### src/rtl/rv_pipe_pkg.sv
// Shared types and constants for the pipeline stage registers.
// Holds the handshake state encoding, the NOP instruction word and the default payload width.
package rv_pipe_pkg;

    localparam int RV_DATA_W = 160;

    localparam logic [31:0] RV_NOP = 32'h0000_0013;

    typedef enum logic [1:0] {
        EMPTY = 2'd0,
        FULL  = 2'd1,
        SKID  = 2'd2
    } pipe_state_e;

    // A stage presents data downstream whenever it holds at least one payload.
    function automatic logic rv_holds_payload(input pipe_state_e s);
        return (s != EMPTY);
    endfunction

endpackage

### src/rtl/sat_counter.sv
// Saturating up-counter with synchronous clear.
// Used by pipe_stage_reg to count back-pressured cycles.
module sat_counter #(
    parameter int WIDTH = 16
) (
    input  logic             clk,
    input  logic             rstn,
    input  logic             inc,
    input  logic             clear,
    output logic [WIDTH-1:0] count
);

    localparam logic [WIDTH-1:0] CNT_MAX = '1;

    logic [WIDTH-1:0] count_q;
    logic [WIDTH-1:0] count_d;

    always_comb begin
        count_d = count_q;
        if (clear) begin
            count_d = '0;
        end else if (inc && (count_q != CNT_MAX)) begin
            count_d = count_q + WIDTH'(1);
        end
    end

    always_ff @(posedge clk or negedge rstn) begin
        if (!rstn) begin
            count_q <= '0;
        end else begin
            count_q <= count_d;
        end
    end

    assign count = count_q;

endmodule

### src/rtl/pipe_stage_reg.sv
// Valid/ready pipeline stage register with flush and a back-pressure cycle counter.
// Define RV_PIPE_SKID_EN for the two-entry skid version with a registered in_ready.
//
// state | meaning
// EMPTY | no payload held, out_valid low
// FULL  | main register holds the payload presented downstream
// SKID  | main and skid registers both hold payloads, upstream stalled
module pipe_stage_reg
    import rv_pipe_pkg::*;
#(
    parameter int                DATA_W  = RV_DATA_W,
    parameter logic [DATA_W-1:0] RST_VAL = '0,
    parameter int                CNT_W   = 16
) (
    input  logic              clk,
    input  logic              rstn,
    input  logic              flush,
    input  logic              in_valid,
    output logic              in_ready,
    input  logic [DATA_W-1:0] in_data,
    output logic              out_valid,
    input  logic              out_ready,
    output logic [DATA_W-1:0] out_data,
    output logic [CNT_W-1:0]  stall_cnt
);

    pipe_state_e       state_q;
    pipe_state_e       state_d;
    logic              out_valid_q;
    logic              out_valid_d;
    logic [DATA_W-1:0] main_q;
    logic [DATA_W-1:0] main_d;
    logic              in_xfer;
    logic              out_xfer;

    assign in_xfer  = in_valid && in_ready;
    assign out_xfer = out_valid_q && out_ready;

`ifdef RV_PIPE_SKID_EN

    logic [DATA_W-1:0] skid_q;
    logic [DATA_W-1:0] skid_d;
    logic              in_ready_q;
    logic              in_ready_d;

    always_comb begin
        state_d = state_q;
        main_d  = main_q;
        skid_d  = skid_q;
        if (flush) begin
            state_d = EMPTY;
            main_d  = RST_VAL;
            skid_d  = RST_VAL;
        end else begin
            case (state_q)
                EMPTY: begin
                    if (in_xfer) begin
                        state_d = FULL;
                        main_d  = in_data;
                    end
                end
                FULL: begin
                    if (in_xfer && out_xfer) begin
                        main_d = in_data;
                    end else if (out_xfer) begin
                        state_d = EMPTY;
                    end else if (in_xfer) begin
                        state_d = SKID;
                        skid_d  = in_data;
                    end
                end
                SKID: begin
                    // in_ready is low here, so only the downstream side can move.
                    if (out_xfer) begin
                        state_d = FULL;
                        main_d  = skid_q;
                    end
                end
                default: begin
                    state_d = EMPTY;
                end
            endcase
        end
        out_valid_d = rv_holds_payload(state_d);
        in_ready_d  = (state_d != SKID);
    end

    always_ff @(posedge clk or negedge rstn) begin
        if (!rstn) begin
            skid_q     <= RST_VAL;
            in_ready_q <= 1'b1;
        end else begin
            skid_q     <= skid_d;
            in_ready_q <= in_ready_d;
        end
    end

    assign in_ready = in_ready_q;

`else

    always_comb begin
        state_d = state_q;
        main_d  = main_q;
        if (flush) begin
            state_d = EMPTY;
            main_d  = RST_VAL;
        end else begin
            case (state_q)
                EMPTY: begin
                    if (in_xfer) begin
                        state_d = FULL;
                        main_d  = in_data;
                    end
                end
                FULL: begin
                    // in_ready is low while full and stalled, so input-only cannot occur.
                    if (in_xfer) begin
                        main_d = in_data;
                    end else if (out_xfer) begin
                        state_d = EMPTY;
                    end
                end
                default: begin
                    state_d = EMPTY;
                end
            endcase
        end
        out_valid_d = rv_holds_payload(state_d);
    end

    assign in_ready = !out_valid_q || out_ready;

`endif

    always_ff @(posedge clk or negedge rstn) begin
        if (!rstn) begin
            state_q     <= EMPTY;
            out_valid_q <= 1'b0;
            main_q      <= RST_VAL;
        end else begin
            state_q     <= state_d;
            out_valid_q <= out_valid_d;
            main_q      <= main_d;
        end
    end

    assign out_valid = out_valid_q;
    assign out_data  = main_q;

    // Flush leaves the statistic alone; only reset clears it.
    sat_counter #(
        .WIDTH (CNT_W)
    ) u_stall_cnt (
        .clk   (clk),
        .rstn  (rstn),
        .inc   (out_valid_q && !out_ready),
        .clear (1'b0),
        .count (stall_cnt)
    );

endmodule

### config.mk
export PLATFORM = asap7
export DESIGN_NAME = pipe_stage_reg
export DESIGN_NICKNAME = d
export VERILOG_FILES = /design/src/rtl/rv_pipe_pkg.sv /design/src/rtl/sat_counter.sv /design/src/rtl/pipe_stage_reg.sv
export SDC_FILE = /design/constraint.sdc
export NUM_CORES = 1
export LEC_CHECK = 0
export ABC_AREA = 1
export BUFFER_PORTS_ARGS = -buffer_cell BUFx2_ASAP7_75t_R
export CAP_MARGIN = 15
export CORE_MARGIN = 3
export CORE_UTILIZATION = 50
export CORNER = TC
export CTS_CLUSTER_DIAMETER = 5
export CTS_CLUSTER_SIZE = 16
export DETAILED_ROUTE_END_ITERATION = 10
export MAX_ROUTING_LAYER = M5
export PLACE_DENSITY = 0.82
export SYNTH_ARGS = -nofsm -noshare
export SYNTH_HDL_FRONTEND = slang
export SYNTH_SLANG_ARGS = --single-unit
### constraint.sdc
# times in ps, capacitances in fF
create_clock -name clk -period 300 [get_ports clk]
set_input_delay 15 -clock clk [delete_from_list [all_inputs] [get_ports clk]]
set_output_delay 15 -clock clk [all_outputs]
set_load 10 [all_outputs]
### asap7_excerpts/config.mk
# Some lines of asap7/config.mk
# The design's config.mk overrides what is set with ?=.
export DONT_USE_CELLS          = *x1p*_ASAP7* *xp*_ASAP7*
export DONT_USE_CELLS          += SDF* ICG*
export MIN_ROUTING_LAYER       ?= M2
export MIN_CLK_ROUTING_LAYER   ?= M4
export MAX_ROUTING_LAYER       ?= M7
### asap7_excerpts/tech.lef
# Some lines of asap7/lef/asap7_tech_1x_201209.lef
LAYER M1
  TYPE ROUTING ;
  DIRECTION VERTICAL ;
  PITCH 0.036 ;
  WIDTH 0.018 ;
END M1
LAYER M2
  TYPE ROUTING ;
  DIRECTION HORIZONTAL ;
  WIDTH 0.018 ;
  PITCH 0.045 0.036 ;
END M2
LAYER M3
  TYPE ROUTING ;
  DIRECTION VERTICAL ;
  PITCH 0.036 ;
  WIDTH 0.018 ;
END M3
LAYER M4
  TYPE ROUTING ;
  DIRECTION HORIZONTAL ;
  PITCH 0.048 ;
  WIDTH 0.024 ;
END M4
LAYER M5
  TYPE ROUTING ;
  DIRECTION VERTICAL ;
  PITCH 0.048 ;
  WIDTH 0.024 ;
END M5
LAYER M6
  TYPE ROUTING ;
  DIRECTION HORIZONTAL ;
  PITCH 0.064 ;
  WIDTH 0.032 ;
END M6
LAYER M7
  TYPE ROUTING ;
  DIRECTION VERTICAL ;
  PITCH 0.064 ;
  WIDTH 0.032 ;
  TYPE ROUTING ;
  DIRECTION VERTICAL ;
END M7
# Some lines of asap7/lef/asap7sc7p5t_28_R_1x_220121a.lef
SITE asap7sc7p5t
  CLASS CORE ;
  SIZE 0.054 BY 0.270 ;
END asap7sc7p5t
### asap7_excerpts/setRC.tcl
# Some lines of asap7/setRC.tcl
# kohm/um and fF/um, for estimates until the routed wires are extracted.
set_layer_rc -layer M2 -resistance 4.62311E-02 -capacitance 1.84542E-01
set_layer_rc -layer M3 -resistance 3.63251E-02 -capacitance 1.53955E-01
set_layer_rc -layer M4 -resistance 2.03083E-02 -capacitance 1.89434E-01
set_layer_rc -layer M5 -resistance 1.93005E-02 -capacitance 1.71593E-01
set_layer_rc -layer M6 -resistance 1.18619E-02 -capacitance 1.76146E-01
set_layer_rc -layer M7 -resistance 1.25311E-02 -capacitance 1.47030E-01
set_wire_rc -signal -resistance 3.23151E-02 -capacitance 1.73323E-01
set_wire_rc -clock -resistance 5.13971E-02 -capacitance 1.44549E-01
### asap7_excerpts/cells.lib
/* An excerpt, not the whole library; the values are those that the flow read. Cells: for some kinds
   of gate, the type with the most total area after synthesis of run 1. Some cells of the worst
   setup path after layout of run 1 are included. Delay tables are given for some arcs of that path.
   Further tables are examples, with their first few index points only. All files have the units and
   conditions of the first. Everything else is left out. */
/* asap7/lib/NLDM/asap7sc7p5t_AO_RVT_TT_nldm_211120.lib.gz */
library (asap7sc7p5t_AO_RVT_TT_nldm_211120) {
  delay_model : table_lookup;
  capacitive_load_unit (1,ff);
  leakage_power_unit : "1pW";
  time_unit : "1ps";
  voltage_unit : "1V";
  nom_temperature : 25;
  nom_voltage : 0.7;
  operating_conditions (PVT_0P7V_25C) {
    process : 1;
    temperature : 25;
    voltage : 0.7;
  }
  power_lut_template (power_template_7x7_x1) {
    variable_1 : input_transition_time;
    variable_2 : total_output_net_capacitance;
  }
  cell (AO22x2_ASAP7_75t_R) {
    area : 0.1458;
    leakage_power () {
      value : 189.949;
    }
    pin (Y) {
      direction : output;
      function : "(A1 * A2) + (B1 * B2)";
      internal_power () {
        related_pin : "B2";
        when : "(!A1 * !A2 * B1)";
        rise_power (power_template_7x7_x1) {
          index_1 ("5, 10, 20");
          index_2 ("1.44, 2.88, 5.76");
          values ( \
            "0.166602, 0.174744, 0.18295", \
            "0.162717, 0.170307, 0.178593", \
            "0.15372, 0.161137, 0.168581" \
          );
        }
      }
    }
    pin (A1) {
      direction : input;
      capacitance : 0.510194;
      rise_capacitance : 0.510194;
      fall_capacitance : 0.509148;
    }
    pin (A2) {
      direction : input;
      capacitance : 0.558678;
      rise_capacitance : 0.552116;
      fall_capacitance : 0.558678;
    }
    pin (B1) {
      direction : input;
      capacitance : 0.546109;
      rise_capacitance : 0.546109;
      fall_capacitance : 0.537744;
    }
    pin (B2) {
      direction : input;
      capacitance : 0.584891;
      rise_capacitance : 0.584861;
      fall_capacitance : 0.584891;
    }
  }
}
/* asap7/lib/NLDM/asap7sc7p5t_INVBUF_RVT_TT_nldm_220122.lib.gz */
library (asap7sc7p5t_INVBUF_RVT_TT_nldm_211120) {
  lu_table_template (delay_template_7x7_x1) {
    variable_1 : input_net_transition;
    variable_2 : total_output_net_capacitance;
  }
  cell (BUFx6f_ASAP7_75t_R) {
    area : 0.1458;
    pin (Y) {
      direction : output;
      function : "A";
      timing () {
        related_pin : "A";
        timing_sense : positive_unate;
        timing_type : combinational;
        cell_rise (delay_template_7x7_x1) {
          index_1 ("5, 10, 20, 40, 80, 160, 320");
          index_2 ("2.88, 5.76, 11.52, 23.04, 46.08, 92.16, 184.32");
          values ( \
            "14.6889, 17.1104, 21.3629, 29.3102, 44.8283, 75.684, 137.297", \
            "16.4199, 18.8364, 23.095, 31.0416, 46.5694, 77.4367, 139.047", \
            "19.7255, 22.1322, 26.3731, 34.3126, 49.7557, 80.5637, 142.182", \
            "24.7103, 27.1907, 31.4782, 39.4574, 54.9336, 85.8037, 147.427", \
            "31.5073, 34.1041, 38.4662, 46.4557, 61.9693, 92.7839, 154.335", \
            "40.4254, 43.3018, 47.886, 55.9021, 71.342, 102.21, 164.215", \
            "51.7087, 55.0676, 60.1395, 68.4044, 83.7605, 114.497, 176.085" \
          );
        }
      }
    }
    pin (A) {
      direction : input;
      capacitance : 1.20287;
      rise_capacitance : 1.20169;
      fall_capacitance : 1.20287;
    }
  }
  cell (INVx1_ASAP7_75t_R) {
    area : 0.04374;
    leakage_power () {
      value : 51.1588;
    }
    pin (Y) {
      direction : output;
      function : "!A";
    }
    pin (A) {
      direction : input;
      capacitance : 0.619928;
      rise_capacitance : 0.619928;
      fall_capacitance : 0.619647;
    }
  }
}
/* asap7/lib/NLDM/asap7sc7p5t_SEQ_RVT_TT_nldm_220123.lib */
library (asap7sc7p5t_SEQ_RVT_TT_nldm_220123) {
  lu_table_template (delay_template_7x7) {
    variable_1 : input_net_transition;
    variable_2 : total_output_net_capacitance;
  }
  power_lut_template (passive_power_template_7x1) {
    variable_1 : input_transition_time;
  }
  cell (DFFASRHQNx1_ASAP7_75t_R) {
    area : 0.37908;
    leakage_power () {
      value : 288.555;
    }
    pin (QN) {
      direction : output;
      function : "IQN";
      timing () {
        related_pin : "CLK";
        timing_sense : non_unate;
        timing_type : rising_edge;
        cell_rise (delay_template_7x7) {
          index_1 ("5, 10, 20, 40, 80, 160, 320");
          index_2 ("0.72, 1.44, 2.88, 5.76, 11.52, 23.04, 46.08");
          values ( \
            "51.286, 56.4726, 65.0016, 79.1087, 103.387, 149.391, 240.437", \
            "53.0107, 58.1956, 66.7304, 80.8384, 105.117, 151.12, 242.151", \
            "56.3661, 61.5683, 70.0939, 84.197, 108.496, 154.343, 245.679", \
            "61.9452, 67.1315, 75.668, 89.7751, 114.05, 160.054, 251.087", \
            "69.8395, 75.034, 83.5705, 97.6775, 121.97, 167.944, 259.157", \
            "80.5917, 85.7686, 94.3048, 108.414, 132.658, 178.637, 269.669", \
            "94.6007, 99.7828, 108.309, 122.414, 146.703, 192.672, 283.54" \
          );
        }
      }
    }
    pin (CLK) {
      direction : input;
      capacitance : 0.462899;
      rise_capacitance : 0.462899;
      fall_capacitance : 0.461096;
      internal_power () {
        when : "(!D * !RESETN * !SETN * !QN)";
        rise_power (passive_power_template_7x1) {
          index_1 ("5, 10");
          values ( \
            "0.267014, 0.264108" \
          );
        }
      }
    }
    pin (D) {
      direction : input;
      capacitance : 0.561679;
      rise_capacitance : 0.561679;
      fall_capacitance : 0.558755;
    }
    pin (RESETN) {
      direction : input;
      capacitance : 0.73979;
      rise_capacitance : 0.73979;
      fall_capacitance : 0.737324;
    }
    pin (SETN) {
      direction : input;
      capacitance : 1.07945;
      rise_capacitance : 1.07724;
      fall_capacitance : 1.07945;
    }
    ff (IQN,IQNN) {
      clear : "!SETN";
      clocked_on : "CLK";
      next_state : "!D";
      preset : "!RESETN";
    }
  }
}
/* asap7/lib/NLDM/asap7sc7p5t_SIMPLE_RVT_TT_nldm_211120.lib.gz */
library (asap7sc7p5t_SIMPLE_RVT_TT_nldm_211120) {
  lu_table_template (delay_template_7x7_x1) {
    variable_1 : input_net_transition;
    variable_2 : total_output_net_capacitance;
  }
  cell (NOR2x2_ASAP7_75t_R) {
    area : 0.1458;
    pin (Y) {
      direction : output;
      function : "(!A * !B)";
      timing () {
        related_pin : "A";
        timing_sense : negative_unate;
        timing_type : combinational;
        cell_fall (delay_template_7x7_x1) {
          index_1 ("5, 10, 20, 40, 80, 160, 320");
          index_2 ("1.44, 2.88, 5.76, 11.52, 23.04, 46.08, 92.16");
          values ( \
            "8.76278, 11.2455, 16.0231, 25.4734, 44.2764, 81.7924, 156.787", \
            "10.4477, 12.9059, 17.7242, 27.2258, 45.9804, 83.4659, 158.431", \
            "13.5865, 16.426, 21.2654, 30.7164, 49.3939, 86.9304, 161.945", \
            "18.053, 21.9103, 27.9938, 37.7915, 56.8479, 94.0475, 168.771", \
            "24.284, 29.2631, 37.7358, 50.7992, 71.1425, 108.77, 183.167", \
            "32.8852, 39.7277, 51.1371, 69.0059, 96.1744, 137.75, 212.391", \
            "44.9719, 53.9471, 69.1675, 93.7369, 130.099, 186.405, 269.296" \
          );
        }
      }
    }
    pin (A) {
      direction : input;
      capacitance : 1.93079;
      rise_capacitance : 1.86264;
      fall_capacitance : 1.93079;
    }
    pin (B) {
      direction : input;
      capacitance : 2.05083;
      rise_capacitance : 2.05083;
      fall_capacitance : 2.04352;
    }
  }
  cell (XOR2x2_ASAP7_75t_R) {
    area : 0.16038;
    leakage_power () {
      value : 239.295;
    }
    pin (Y) {
      direction : output;
      function : "(A * !B) + (!A * B)";
    }
    pin (A) {
      direction : input;
      capacitance : 0.920837;
      rise_capacitance : 0.839147;
      fall_capacitance : 0.920837;
    }
    pin (B) {
      direction : input;
      capacitance : 0.972031;
      rise_capacitance : 0.972031;
      fall_capacitance : 0.964337;
    }
  }
}
# Use of the excerpt's cells after synthesis of run 1
# synth_cells_by_type
cell_type	count	total_area_um2
DFFASRHQNx1	177	67.097
AO22x2	100	14.580
INVx1	179	7.829
XOR2x2	13	2.085
NOR2x2	6	0.875
BUFx6f	1	0.146
types not in the excerpt (20)	164	17.306
all cells	640	109.919

# Cell delays on the worst setup path of the routed design of run 1
# Loads are pin plus wire capacitance. Wire resistance can move a delay away from a plain table lookup.
# layout_launch
kind	reg-to-reg
launch_clock_arrival_ps	85.6
# layout_arcs
cell_type	arc	edges	input_wire_delay_ps	input_transition_ps	fanout	load_cap_fF	cell_delay_ps	out_arrival_ps
DFFASRHQNx1	CLK->QN	rise->rise	0.0	19.1	2	2.86	69.6	155.2
NOR2x2	A->Y	rise->fall	0.2	39.4	2	4.36	24.7	180.1
INVx6	A->Y	fall->rise	0.4	26.8	6	8.25	15.8	196.4
NAND2x2	B->Y	rise->fall	0.9	20.4	2	3.18	13.7	211.0
NOR2x2	B->Y	fall->rise	0.2	16.1	3	3.12	15.2	226.5
BUFx6f	A->Y	rise->rise	0.2	19.6	79	56.94	35.9	262.6
AO22x2	A2->Y	rise->rise	37.0	145.7	1	1.24	49.6	349.2
BUFx2	A->Y	rise->rise	0.2	15.4	1	0.92	19.5	368.9
# layout_path_end
arrival_time_ps	369.0
required_time_ps	366.1
setup_slack_ps	-2.9

==> results of run 1 <==
cell type report:
| class | count | area [um^2] | area share, % |
|---|---|---|---|
| tie | 177 | 7.74 | 4.03 |
| sequential | 177 | 67.1 | 34.9 |
| clock buffer | 18 | 3.44 | 1.79 |
| inverter | 183 | 8.15 | 4.24 |
| multi-input combinational | 245 | 31.9 | 16.6 |
| clock inverter | 14 | 3.11 | 1.61 |
| tap | 108 | 3.15 | 1.64 |
| timing repair buffer | 917 | 67.8 | 35.2 |
how the worst max path moves through the flow:
stage                               from                    end  slack [ps]
global placement    u_stall_cnt.count[6]   u_stall_cnt.count[8]          41
floorplan                     state_q[0]          out_data[100]          41
finish                        state_q[0]           out_data[41]          -3
global route                  state_q[0]           out_data[52]          -2
CTS                           state_q[0]           out_data[36]          19
detailed placement  u_stall_cnt.count[6]  u_stall_cnt.count[14]          34
metal layers:
layer | up-vias | wire length, um | global-route usage [%]
M1 | 4031 | - | -
M4 | 256 | 1060 | 8.04
M5 | 0 | 354 | 4.08
M7 | - | 0 | -
M6 | 0 | 0 | -
M2 | 6282 | 1360 | 21.4
M3 | 1672 | 2510 | 20.0
cells by family after synthesis:
logic type | after synthesis | synth area share, %
buffers and inverters | 217 | 9.91
flip-flops | 177 | 61.0
AO/OA/AOI/OAI | 174 | 21.8
AND/OR/NAND/NOR | 58 | 5.29
XOR/XNOR | 13 | 1.90
other | 1 | 0.0398
stage by stage:
stage / util [%] / std cells / setup slack, ps
global route: 89.2 / 1839 / -2.34
global placement: 67.1 / 1243 / 41.1
detailed placement: 67.1 / 1243 / 33.6
floorplan: - / 816 / 41.3
CTS: 78.7 / 1531 / 19.0
finish: 89.2 / 1839 / -2.91
power groups by stage:
stage | Combinational (mW) | Sequential (mW) | Clock (mW)
after global routing | 0.721 | 0.583 | 0.606
after detailed placement | 0.543 | 0.589 | 0
after CTS | 0.604 | 0.577 | 0.579
after global placement | 0.540 | 0.587 | 0
after floorplan | 0.400 | 0.584 | 0
final | 0.703 | 0.581 | 0.589
critical path, stage by stage, from the launching register on:
cell and delay [ps]:
DFFASRHQNx1 70, NOR2x2 25, INVx6 16, NAND2x2 14
NOR2x2 15, BUFx6f 36, AO22x2 50, BUFx2 19
flip-flops by register name (all words and copies together) (netlist names):
| register | cells |
|---|---|
| u_stall_cnt.count | 16 |
| out_data | 160 |
| state_q | 1 |
cell usage after synthesis:
library cell,number
AO22x1,60
AOI21x1,6
OAI21x1,4
AO22x2,100
XOR2x2,13
AND2x2,7
AO21x1,3
BUFx2,22
OA21x2,1
INVx2,2
INVx1,179
NAND2x1,20
AND3x1,1
AND4x1,1
BUFx4f,1
NAND2x2,3
NOR2x1,17
NOR2x2,6
INVx6,1
BUFx3,10
INVx4,1
BUFx6f,1
NOR3x1,2
TIEHIx1,1
AND2x4,1
DFFASRHQNx1,177
repair_timing:
action                     CTS  global route
setup buffers                0             0
hold endpoints to repair   202           156
setup endpoints to repair    0            12
hold buffers               256           308
==> impl_metrics.ini, run 1 <==
[route]
ant_nets = 0
finalWirelength_um = 5280
drtIter0Drc = 326
routed_via_density = 6.66
wire_per_inst_um = 2.87
firstDrtPassIters = 4
route.detailed.drc = 0
dr_total_vias = 12241

[finish]
antenna_cells = 0
fin_area_um2 = 192
final_common_cell = BUFx2
drive_above_1_share_pct = 62.6
nFillCells = 583
nNetsFinal = 1883
area_delta_synth_final_pct = 75.0
final_cell_mix = BUFx2 (906), INVx1 (179), DFFASRHQNx1 (177), TIEHIx1 (177), AO22x2 (100)

[critical_path]
rrSetupSlack_ps = -3
cp_max_fo = 79
reg2regPathDepth = 7
worstPathArrival_ps = 369
timing.rr.start = state_q[0]
endpoint_kind = register
path_class = register to register
cp.required_ps = 366
worstReg2RegEnd = out_data[41]
start_kind = register

[pwr]
p_comb_share_pct = 37.5
power_frac_clock_pct = 31.4
switching_share_pct = 43.1
p_sw_mw = 0.808
cellPowerDensity_nw_per_um2 = 9740
p_seq_share_pct = 31.0
p_leak_nw = 144
p_total_mw = 1.87
power.internal_mw = 1.07
ir_drop_v = 0.00511

[timing]
period_needed_ps = 303
layout_setup_ws_ps = -2.91
setup_violations = 10
whs_ps = -0.0619
fin_crit_sh_pct = 101
fin_worst_skew_ps = 6.42
finalMaxSlewViolations = 0
hold_viol_final = 1
worst_slew_pin_slew_ps = 178
max_freq_mhz = 3300
setup-tns-final_ps = -11.8
slew-limit-headroom_pct = 44.4

[grt]
grt_pass1_vias = 9073
grtUsageTotal_pct = 14.1
grt_pass1_wl_um = 5740
grt_max_degree = 81
gr-total-overflow = 0

[die]
num_rows = 54
dieArea_um2 = 434
chipHeight_um = 20.8
core_area_um2 = 216
start_util_pct = 51.0
dieWidth_um = 20.8
top_level_ports = 343

[logic_synthesis]
synth.ff_latch_count = 177
ys_types = 26
yosysWarnings = 1
synth-seq-area-share_pct = 61.0
syn_area_um2 = 110
syn_inst = 640
synth_top_area_share_pct = 61.0
avgSynthCellArea_um2 = 0.172
synth_area_leaders = DFFASRHQNx1 (61%), AO22x2 (13%), AO22x1 (7.2%)
synth_top_area_cell = DFFASRHQNx1

[place]
place_congestion = 0.593
placed_cell_area_um2 = 145
dp_hpwl_um = 2720
port_buffers = 342

[clocking]
cts_tree = done
cts_root_buf = BUFx4
clkSinkCount = 177
ctsResizeCount = 0
insertion_delay_ps = 86
cts-buffers-inserted = 17
htreeDepth = 4
cts_buffer_depth = 2
clk_pin_slew_ps = 20

[job]
cap_violations = 0

[hold_path]
whs_path_depth = 5
min_from = in_data[120]
hold-path-endpoint = out_data[120]
hp-class = input pin to register

[outcome]
violations = negative hold slack, negative setup slack
status = complete, but fails checks
No activity file was read; power rests on OpenSTA's default activity.
==> run 2, diff against run 1 <==
Settings changed: CELL_PAD_IN_SITES_DETAIL_PLACEMENT from default to 1, CELL_PAD_IN_SITES_GLOBAL_PLACEMENT from default to 1, CORE_UTILIZATION 50 to 39, PLACE_DENSITY 0.82 to default, PLACE_DENSITY_LB_ADDON from default to 0.1.
==> run 2 against run 1 <==
The flow now finishes without violations. Maximum frequency grew 3.5%. Combinational power rose by 1%. Clock skew increased by 1.1 ps. Worst hold slack improved by 0.31 ps. Clock power barely moved. Non-clock buffer count grew 18. Sequential cell count is the same.
==> impl_metrics.ini, run 2 (synthesized netlist as in run 1, its figures left out) <==
[outcome]
status = finished clean

[finish]
nNetsFinal = 1901
nFillCells = 2365
final_common_cell = BUFx2
drive_above_1_share_pct = 63.0
stdcell_count = 1871
fin_area_um2 = 194
final_cell_mix = BUFx2 (917), INVx1 (179), DFFASRHQNx1 (177), TIEHIx1 (177), AO22x2 (100)
area_delta_synth_final_pct = 76.2
antenna_cells = 0
largest_reg_flops = 160

[critical_path]
cp.required_ps = 367
crit_buf_inv = 3
endpoint_kind = register
start_kind = register
path_class = register to register
cp_max_fo = 28
slowest_stage = DFFASRHQNx1
slowest_delay_ps = 74
path_cells = NOR2x2 > INVx6 > NAND2x2 > AND2x4 > BUFx6f > AO22x1 > BUFx2
critical_path.top_delay_family = simple AND/OR/NAND/NOR gates
worstPathArrival_ps = 360

[clocking]
cts_tree = done
ctsResizeCount = 0
clkSinkCount = 177
clk_pin_slew_ps = 21
cts_buffer_depth = 2
cts_root_buf = BUFx4
insertion_delay_ps = 87
htreeDepth = 4
cts-buffers-inserted = 17

[pwr]
ir_drop_v = 0.00395
p_sw_mw = 0.788
p_total_mw = 1.88
switching_share_pct = 41.9
power.internal_mw = 1.09
p_leak_nw = 147
cellPowerDensity_nw_per_um2 = 9700
p_seq_share_pct = 30.9
p_comb_share_pct = 37.8
power_frac_clock_pct = 31.3

[die]
dieArea_um2 = 519
chipHeight_um = 22.8
start_util_pct = 39.9
top_level_ports = 343
dieWidth_um = 22.8
core_area_um2 = 276
num_rows = 61

[timing]
period_needed_ps = 293
worst_slew_pin_slew_ps = 233
fin_worst_skew_ps = 7.48
hold_viol_final = 0
max_freq_mhz = 3420
finalMaxSlewViolations = 0
slew-limit-headroom_pct = 27.3
fin_crit_sh_pct = 97.6
setup-tns-final_ps = 0
rsz0062_at_grt = false
setup_violations = 0

[route]
dr_total_vias = 12037
firstDrtPassIters = 4
route.detailed.drc = 0
routed_via_density = 6.43
finalWirelength_um = 5740
wire_per_inst_um = 3.07
ant_nets = 0
drtIter0Drc = 207

[job]
cap_violations = 0

[place]
place_congestion = 0.599
placed_cells = 1263
placed_cell_area_um2 = 146
dp_hpwl_um = 3020
port_buffers = 342

[grt]
grtUsageTotal_pct = 12.8
grt_pass1_wl_um = 6100
gr-total-overflow = 0
grt_pass1_vias = 9242
grt_max_degree = 50

[hold_path]
hp-class = input pin to register
## run 2: path summary, 6_finish.rpt
path	from	end	slack, ps	cells past startpoint
setup / recovery	state_q[0]	out_data[19]	7	7
hold / removal	in_data[41]	out_data[41]	0.2	5
setup reg to reg	state_q[0]	out_data[19]	7	7
hold reg to reg	u_stall_cnt.count[6]	u_stall_cnt.count[6]	77	2
max in group asynchronous	rstn	out_data[94]	180	6
min in group asynchronous	rstn	out_data[109]	18	6
## run 2: what timing repair did
item	in CTS	in global routing
hold buffers	261	313
setup buffers	0	2
endpoints found under the setup margin	0	14
endpoints found under the hold margin	214	161
## run 2: per-layer routing
metal | part of all wire (%) | global-route usage (%) | wire, um | vias to the layer above
M1 | - | - | - | 4067
M2 | 28 | 18.3 | 1630 | 6561
M3 | 51 | 19.9 | 2940 | 1164
M4 | 14 | 5.51 | 778 | 245
M5 | 6.9 | 4.53 | 397 | 0
M6 | 0 | - | 0 | 0
M7 | 0 | - | 0 | -
## run 2: worst reg2reg max path, stage delays in order, from the launching register on
cell         delay (ps)
DFFASRHQNx1          74
NOR2x2               25
INVx6                15
NAND2x2              17
AND2x4               37
BUFx6f               45
AO22x1               39
BUFx2                21
## run 2: stage by stage
step	util, %	setup slack, ps	hold slack, ps
final	70.3	7.30	0.249
after global routing	70.3	3.31	-4.14
after CTS	61.9	18.8	-53.5
after detailed placement	53.0	31.4	34.2
after global placement	53.0	36.5	35.2
after floorplan	-	41.3	-6.16
## run 2: layout make-up
type	instances	area (um^2)	area share, %
Timing Repair Buffer	935	69.6	35.9
Sequential cell	177	67.1	34.6
Multi-Input combinational cell	245	31.9	16.5
Inverter	183	8.15	4.21
Tie cell	177	7.74	4.00
Clock buffer	21	3.92	2.02
Tap cell	122	3.56	1.84
Clock inverter	11	1.76	0.911
## run 2: power groups by stage
stage               Sequential (mW)  Clock (mW)  Combinational, mW
finish                        0.580       0.589              0.711
global route                  0.582       0.606              0.734
CTS                           0.576       0.580              0.615
detailed placement            0.587           0              0.553
global placement              0.586           0              0.552
floorplan                     0.584           0              0.400
